--- config.mk ---
export PLATFORM = ihp-sg13g2
export DESIGN_NAME = arm_run_controller
export DESIGN_NICKNAME = d
export VERILOG_FILES = /design/src/rtl/arm_run_controller.sv
export SDC_FILE = /design/constraint.sdc
export NUM_CORES = 1
export LEC_CHECK = 0
export ABC_AREA = 0
export BUFFER_PORTS_ARGS = -buffer_cell sg13g2_buf_4
export CAP_MARGIN = 20
export CORE_AREA = 20 20 109 112
export DETAILED_ROUTE_END_ITERATION = 16
export DIE_AREA = 0 0 129 132
export PLACE_DENSITY = 0.83
export SYNTH_ARGS = -nofsm -noshare
export SYNTH_HDL_FRONTEND = slang
export SYNTH_SLANG_ARGS = --single-unit
--- constraint.sdc ---
create_clock -name clk -period 2.4 [get_ports clk]
set_input_delay 0.48 -clock clk [delete_from_list [all_inputs] [get_ports clk]]
set_output_delay 0.48 -clock clk [all_outputs]
set_load 0.05 [all_outputs]
--- src/rtl/arm_run_controller.sv ---
// Run/halt/single-step sequencer for the ARM core: holds core reset, gates the
// pipeline clock-enable and counts executed cycles. Optional macro: BREAKPOINT_EN.
module arm_run_controller #(
  parameter int RST_HOLD     = 16,
  parameter bit START_HALTED = 1'b0,
  parameter int CNT_W        = 32
) (
  input  logic             clk,
  input  logic             rst,
  input  logic             run_i,
  input  logic             halt_i,
  input  logic             step_i,
  input  logic [31:0]      pc_i,
  input  logic [31:0]      bp_addr_i,
  input  logic             bp_valid_i,
  output logic             core_rst,
  output logic             core_en,
  output logic             halted,
  output logic             bp_hit,
  output logic [CNT_W-1:0] cycle_cnt,
  output logic [1:0]       state_dbg
);

  typedef enum logic [1:0] {
    S_RESET = 2'd0,
    S_RUN   = 2'd1,
    S_HALT  = 2'd2,
    S_STEP  = 2'd3
  } state_t;

  localparam int HOLD_W = (RST_HOLD > 1) ? $clog2(RST_HOLD) : 1;

  state_t            state;
  state_t            state_n;
  logic [HOLD_W-1:0] hold_cnt;
  logic              hold_done;
  logic              run_q;
  logic              halt_q;
  logic              step_q;
  logic              run_req;
  logic              halt_req;
  logic              step_req;
  logic              hit;

  // Keys are registered once; a level that is already high when reset lifts
  // produces a request only while still in RESET, where it is dropped.
  always_ff @(posedge clk or negedge rst) begin
    if (!rst) begin
      run_q  <= 1'b0;
      halt_q <= 1'b0;
      step_q <= 1'b0;
    end else begin
      run_q  <= run_i;
      halt_q <= halt_i;
      step_q <= step_i;
    end
  end

  assign run_req  = run_i  & ~run_q;
  assign halt_req = halt_i & ~halt_q;
  assign step_req = step_i & ~step_q;

  always_ff @(posedge clk or negedge rst) begin
    if (!rst) begin
      hold_cnt <= '0;
    end else if (state == S_RESET && !hold_done) begin
      hold_cnt <= hold_cnt + HOLD_W'(1);
    end
  end

  assign hold_done = (hold_cnt == HOLD_W'(RST_HOLD - 1));

`ifdef BREAKPOINT_EN
  logic skip;

  // skip lets the core leave a breakpoint PC without immediately re-hitting it.
  always_ff @(posedge clk or negedge rst) begin
    if (!rst) begin
      skip <= 1'b0;
    end else if (state == S_HALT && state_n == S_RUN) begin
      skip <= 1'b1;
    end else if (state == S_RUN) begin
      skip <= 1'b0;
    end
  end

  assign hit = (state == S_RUN) & bp_valid_i & (pc_i == bp_addr_i) & ~skip;
`else
  logic unused_bp;
  assign unused_bp = ^{pc_i, bp_addr_i, bp_valid_i};
  assign hit       = 1'b0;
`endif

  always_ff @(posedge clk or negedge rst) begin
    if (!rst) begin
      state <= S_RESET;
    end else begin
      state <= state_n;
    end
  end

  // Request priority is halt > step > run; each state only honours its own subset.
  always_comb begin
    state_n = state;
    case (state)
      S_RESET: begin
        if (hold_done) begin
          state_n = START_HALTED ? S_HALT : S_RUN;
        end
      end
      S_RUN: begin
        if (halt_req || hit) begin
          state_n = S_HALT;
        end
      end
      S_HALT: begin
        if (step_req) begin
          state_n = S_STEP;
        end else if (run_req) begin
          state_n = S_RUN;
        end
      end
      S_STEP:  state_n = S_HALT;
      default: state_n = S_RESET;
    endcase
  end

  always_comb begin
    core_rst  = (state == S_RESET);
    core_en   = (state == S_RUN) || (state == S_STEP);
    halted    = (state == S_HALT);
    bp_hit    = hit;
    state_dbg = state;
  end

  always_ff @(posedge clk or negedge rst) begin
    if (!rst) begin
      cycle_cnt <= '0;
    end else if (core_en) begin
      cycle_cnt <= cycle_cnt + CNT_W'(1);
    end
  end

endmodule
# == Yosys cells after proc, flatten, opt, wreduce, memory -nomap -nowiden ==
# Index checks and enable logic that the tools add are counted.
# totals
in_bits,70
reg_bits,41
output_inout_bits,38
word_cells,31
# classes
n_reduce_logical,5
n_eq_ne,7
muxes,5
addsub,2
bitwise,6
# op_table
op,n
$add A32 B1 Y32 const B,1
$mux W2,4
$pmux W2 S4,1
$add A4 B1 Y4 const B,1
$eq A2 B2 Y1 const B,2
$eq A4 B4 Y1 const B,1
$and A1 B1 Y1,3
$ne A3 B1 Y1 const B,1
$not A1 Y1,3
$reduce_and A3 Y1,1
$eq A2 B1 Y1 const B,1
$logic_not A2 Y1,1
$ne A2 B1 Y1 const B,1
$ne A2 B2 Y1 const B,1
$logic_and A1 B1 Y1,1
$logic_not A1 Y1,1
$logic_or A1 B1 Y1,1

# == Longest topological paths before layout ==
# Gate-level depths: netlist of the first run.
# depth
ltp_word,5
depth_mapped,6

# == Worst setup path after synthesis of the first run ==
# OpenSTA, ideal clock, no wires.
# synth_path
path_type,register to register
startpoint,register state[0] (netlist: state_dbg[0])
endpoint,register cycle_cnt[22]
arrival_time_ns,1.348
stages_incl_launch_ff,7
t_required_ns,2.271
synth_period_minus_slack_ns,1.477
slack_ns,0.923
path_buffers,2
cell_sequence,dfrbpq_1 -> buf_8 -> nand4_1 -> or4_1 -> buf_4 -> nor4_2 -> xor2_1
# synth_between
elab_chain_cells,2
elab_cells_between_ends,3
cone_classes,eq/ne (2); reduce/logical (1)
# synth_lines
element,line_no,text
start: declaration,33,state_t state;
start signal: assignment,98,state <= state_n;
$eq A2 B1 Y1 / $eq A2 B2 Y1 (equally long branches),130,core_en = (state == S_RUN) || (state == S_STEP);
$logic_or A1 B1 Y1 (*),130,
end signal: assignment,140,cycle_cnt <= cycle_cnt + CNT_W'(1);
end: declaration,20,"output logic [CNT_W-1:0] cycle_cnt,"
# Every way passes the cells marked *; elsewhere a longest branch is shown, timed or not.
# A chain may end at the register's enable or synchronous reset.

# == Final worst setup path of the first run ==
# layout_path
startpoint,register state[0] (netlist: state_dbg[0])
endpoint,register cycle_cnt[29]
# Same word-level chain as after synthesis.

==> results.txt, run 1 <==
initial antenna violation count - 0
nets - 280
startpoint class of the critical path - flip-flop
FMAX - 0.699 GHz
CP Capture Type - flip-flop
Area Overhead vs Synth - 23.4%
Required @ worst endpoint - 2.51 ns
syn nets - 224
Metal2 wire length - 2860 µm
Skew-Pair Late Insertion Delay - 0.23 ns
PortBufs - 41
worst setup path class - flip-flop to flip-flop
final worst path period share - 59.6%
global-route wire length before repair - 8110 µm
Ports - 108
WL final - 5220 µm
max cap viols - 0
cts hold-fix bufs - 0
Worst path slowest cell - nand4_1
setup TNS - 0 ns
Seq/Total Area, Yosys - 61.0%
crit-path cells - nand4_1 > nor4_2 > nand4_1 > xnor2_1
clock buffer depth - 2
Worst path most repeated cell - nand4_1
synthesized cell area - 3290 µm²
yosys warns - 1
starting density of the core - 42.7%
Tightest Hold Check Type - flip-flop to flip-flop
Post-CTS Setup Bufs - 0
total track usage - 4.51%
Placed Cells - 199
vias per cell - 5.51
max-fanout violation count - 0
Seq cells post-synth - 41
Cell Count, Final, Fillers Out - 215
endpoints failing setup - 0
share of cells above drive strength 1 - 25.6%
Peak VDD IR - 3190 µV
Via Count - 1184
Final Slew Violations - 0
power per cell area - 420 nW/µm²
CTS tree - built
CTS-repair resized insts - 0
gpl congestion - 0.495
RSZ-0062 raised after global routing - no
cts bufs inserted - 9
Pre-antenna DRT Iters - 4
Metal3 wire len - 2300 µm
wire length on Metal4 - 64 µm
Clk pin slew, worst setup/hold paths - 0.04 ns
Worst-Margin Slew - 0.426 ns
Leakage Power - 252 nW
Area contributors post-synth - dfrbpq_1 (61%), xnor2_1 (11%), nand4_1 (4.0%)
crit-path max FO - 7
DRC - 0
DP Wirelength - 4060 µm
largest net degree at the start of global routing - 9
Worst slew margin - 83.0%
status - finished, final reports clean
WP buf/inv - 0
CTS sink count - 41
CP max stage delay - 0.40 ns
Syn Inst Count - 154
count of different cell masters after synthesis - 26
H-tree depth - 3
mean post-synth cell area - 21.4 µm²
Arr. time, crit path - 1.54 ns
Fin Clk Skew - 0.00291 ns
die width - 129 µm
die span in y - 132 µm
First DRT Iteration DRCs - 51
share of the synthesized area in the top cell type - 61.0%
die area - 17000 µm²
Util after Layout - 52.6%
CORE AREA - 7720 µm²
Routed WL per cell - 24.3 µm
GRT overflow - 0
number of global-route vias before repair - 1256
row count - 23
ANT nets after route - 0
critical path's top delay family - simple AND/OR/NAND/NOR gates
Inserted Diodes - 0
# Taps - 0
cell taking the most area after synthesis - dfrbpq_1
clock root cell - buf_4
Final Hold Fails - 0
fin crit period - 1.43 ns
hold slack - 0.288 ns
-- logic make-up after synthesis --
family | synth area share, %
DFF | 61.0
other | 0.220
buffers and inverters | 2.75
and+or+nand+nor | 18.8
xor gates and xnor gates | 14.1
AOI/OAI and AO/OA | 2.04
muxes | 1.10
-- synthesized netlist by cell type --
library cell and number:
dfrbpq_1 41, xnor2_1 25, nand4_1 12, nand2_1 11, nand3_1 11, inv_1 7
xor2_1 7, and2_1 4, nor2_1 4, nor4_2 4, o21ai_1 4, nand2b_1 3
nor3_1 3, a21oi_1 2, and3_1 2, buf_1 2, mux2_1 2, nor2b_1 2
a21o_1 1, and4_1 1, buf_4 1, buf_8 1, nand3b_1 1, nor3_2 1
or4_1 1, tielo 1
-- report_power, final --
group          internal (mW)  switching [mW]
Sequential              1.00          0.0498
Clock                  0.146           0.155
Combinational          0.134           0.223
-- worst register-to-register path: cells and delay by family (launching register included) --
kind | cells | stage delay [ns]
simple gates | 3 | 0.95
flops | 1 | 0.24
xor+xnor | 1 | 0.12
-- layer usage --
metal / up-vias / global-route usage [%] / part of all wire (%)
Metal1: 673 / - / -
Metal2: 503 / 11.1 / 55
Metal3: 8 / 7.30 / 44
Metal4: 0 / 0 / 1.2
Metal5: - / 0 / 0
-- sequential cells by signal, indices dropped and copies added, names as in the netlist --
| name | count |
|---|---|
| halt_q | 1 |
| state_dbg | 2 |
| step_q | 1 |
| run_q | 1 |
| hold_cnt | 4 |
| cycle_cnt | 32 |
-- cells in the final DEF (no fill, tap or decap), drive strengths merged --
cell type / netlist / final
a21o: 1 / 1
a21oi: 2 / 2
and2: 4 / 4
and3: 2 / 2
and4: 1 / 1
buf: 4 / 58
dfrbpq: 41 / 41
inv: 7 / 14
mux2: 2 / 2
nand2: 11 / 11
nand2b: 3 / 3
nand3: 11 / 11
nand3b: 1 / 1
nand4: 12 / 12
nor2: 4 / 4
nor2b: 2 / 2
nor3: 4 / 4
nor4: 4 / 4
o21ai: 4 / 4
or4: 1 / 1
tielo: 1 / 1
xnor2: 25 / 25
xor2: 7 / 7
-- layout make-up --
cell class                 count  area, µm²
inverter                       7       38.1
multi-input combinational    101       1190
fill                         434       3660
sequential                    41       2010
clock inverter                 7       38.1
tie                            1       7.26
timing repair buffer          49        653
clock buffer                   9        131
-- metrics by stage --
step | total power, mW | setup WS, ns | cell area, µm²
after global routing | 1.77 | 0.832 | 4060
after floorplan | 1.30 | 0.923 | 3290
after CTS | 1.73 | 0.947 | 4060
after detailed placement | 1.42 | 0.963 | 3890
after global placement | 1.42 | 0.985 | 3890
final | 1.71 | 0.970 | 4060
-- path summary, 6_finish.rpt --
check | startpoint | end | cells past startpoint | slack [ns]
hold / removal | cycle_cnt[31] | cycle_cnt[31] | 1 | 0.29
hold reg to reg | cycle_cnt[31] | cycle_cnt[31] | 1 | 0.29
max in group asynchronous | rst | cycle_cnt[30] | 3 | 1.48
min in group asynchronous | rst | cycle_cnt[15] | 1 | 0.45
setup / recovery | state_dbg[0] | cycle_cnt[29] | 4 | 0.97
setup reg to reg | state_dbg[0] | cycle_cnt[29] | 4 | 0.97
No activity file was read; power rests on OpenSTA's default activity.
==> run 2: changes to the inputs <==
Clock period 2.4 ns to 1.5 ns, I/O delays scaled along.
==> run 2 against run 1 <==
Compared with the run above:
- setup slack got worse by 0.78 ns
- cell count did not move
- core utilization about the same
- worst hold slack lost 0.13 ns
- final area is essentially flat
- die area unchanged
- sequential share of layout area barely moved
- register-to-register slack got worse by 0.78 ns
- via count is 2.4% higher
- non-clock buffer count did not move
- sequential power rose by 60%
==> results.txt, run 2 (same netlist as run 1, synthesis figures left out) <==
Top reg by flops - cycle_cnt
Area Overhead vs Synth - 23.4% (about the same)
r2r startpoint - cycle_cnt[5]
Inserted Diodes - 0 (unchanged)
Peak VDD IR - 4220 µV (+32%)
number of fill cells in the layout - 437 (+0.69%)
share of cells above drive strength 1 - 26.0% (+0.47 points)
Tightest Hold Check Type - primary input to flip-flop
Routed WL per cell - 24.8 µm (+2.0%)
wire length on Metal4 - 48 µm (-25%)
total track usage - 4.65% (+0.14 points)
cts bufs inserted - 9 (unchanged)
hold path startpoint - run_i
PortBufs - 41 (unchanged)
worst setup path class - flip-flop to flip-flop
First DRT Iteration DRCs - 28 (-45%)
largest net degree at the start of global routing - 9 (unchanged)
starting density of the core - 42.7% (unchanged)
Critical path origin - cycle_cnt[5]
WL final - 5330 µm (+2.0%)
CP Capture Type - flip-flop
Ports - 108 (unchanged)
CORE AREA - 7720 µm² (unchanged)
GRT overflow - 0 (unchanged)
global-route wire length before repair - 8460 µm (+4.3%)
Required @ worst endpoint - 1.61 ns (-0.90 ns)
H-tree depth - 3 (unchanged)
Cell Count, Final, Fillers Out - 215 (unchanged)
initial antenna violation count - 0 (unchanged)
Post-DP Area - 3900 µm² (about the same)
endpoints failing setup - 0 (unchanged)
cts hold-fix bufs - 0 (unchanged)
DRC - 0 (unchanged)
die area - 17000 µm² (unchanged)
CTS sink count - 41 (unchanged)
Post-CTS Setup Bufs - 0 (unchanged)
Reg area - 2010 µm² (unchanged)
Leakage Power - 253 nW (+0.18%)
ANT nets after route - 0 (unchanged)
gpl congestion - 0.499 (+0.69%)
commonest non-fill, non-tap cell in the layout - buf_4
Worst-Margin Slew - 0.349 ns (-0.0766 ns)
CTS tree - built
CTS-repair resized insts - 0 (unchanged)
Skew-Pair Late Insertion Delay - 0.22 ns (about the same)
number of global-route vias before repair - 1322 (+5.3%)
nets - 280 (unchanged)
RSZ-0062 raised after global routing - no
Worst slew margin - 86.1% (+3.1 points)
Clk pin slew, worst setup/hold paths - 0.04 ns (about the same)
Placed Cells - 199 (unchanged)
hold path depth - 1 (unchanged)
final worst path period share - 87.2% (+28 points)
max-fanout violation count - 0 (unchanged)
clock root cell - buf_4
flop2flop setup slack - 0.19 ns (-0.78 ns)
row count - 23 (unchanged)
Final Hold Fails - 0 (unchanged)
startpoint class of the critical path - flip-flop
crit-path max FO - 6 (-1)
path depth of the worst reg2reg path - 4 (unchanged)
Finished Cell Area - 4060 µm² (about the same)
setup TNS - 0 ns (unchanged)
die span in y - 132 µm (unchanged)
vias per cell - 5.64 (+2.4%)
Final Slew Violations - 0 (unchanged)
clock buffer depth - 2 (unchanged)
multi-input logic area - 1190 µm² (unchanged)
die width - 129 µm (unchanged)
# Taps - 0 (unchanged)
power per cell area - 672 nW/µm² (+60%)
reg-to-reg endpoint - cycle_cnt[17]
FMAX - 0.765 GHz (+9.4%)
DP Wirelength - 4190 µm (+3.3%)
status - finished, final reports clean
Arr. time, crit path - 1.42 ns (-0.12 ns)
Fin Clk Skew - 0.00202 ns (-0.000884 ns)
Metal3 wire len - 2460 µm (+7.1%)
Pre-antenna DRT Iters - 4 (unchanged)
Largest register FFs - 32 (unchanged)
Metal2 wire length - 2820 µm (-1.5%)
Via Count - 1213 (+2.4%)
fin crit period - 1.31 ns (-0.123 ns)
most frequent cells in the layout - buf_4 (50), dfrbpq_1 (41), xnor2_1 (25)
crit path to - cycle_cnt[17]
max cap viols - 0 (unchanged)
-- run 2: area by class of cell --
cell class / count / share of cell area (%)
inverters: 7 / 0.937
clock buffers: 9 / 3.21
repair buffers: 49 / 16.1
tie cells: 1 / 0.179
clock inverters: 7 / 0.937
multi-input cells: 101 / 29.2
flip-flops and latches: 41 / 49.4
-- run 2: critical path: stages (launching register included) --
cell,delay (ns)
dfrbpq_1,0.24
nand4_1,0.31
nor4_2,0.37
nand3_1,0.16
xnor2_1,0.11
-- run 2: routing by layer --
metal	vias to the layer above	track usage, %	part of all wire [%]
Metal2	523	11.1	53
Metal1	679	-	-
Metal3	11	7.81	46
Metal4	0	0	0.90
Metal5	-	0	0
-- run 2: how the worst min path moves through the flow --
stage	to	slack, ns
2_1_floorplan	hold_cnt[3]	0.27
3_3_place_gp	cycle_cnt[31]	0.27
3_5_place_dp	cycle_cnt[31]	0.28
4_1_cts	run_q	0.15
5_1_grt	run_q	0.13
6_report	run_q	0.16
-- run 2: where the power goes --
group	internal, mW	switching [mW]
Sequential	1.60	0.0806
Clock	0.234	0.242
Combinational	0.216	0.359
Total	2.05	0.682
-- run 2: metrics by stage --
stage          power (mW)  hold slack (ns)  setup slack, ns  util [%]
2_1_floorplan        2.07            0.273           0.0230         -
3_3_place_gp         2.27            0.273            0.222      50.5
3_5_place_dp         2.29            0.280            0.202      50.5
4_1_cts              2.77            0.152            0.181      52.6
5_1_grt              2.85            0.133           0.0806      52.6
6_report             2.73            0.163            0.192      52.6
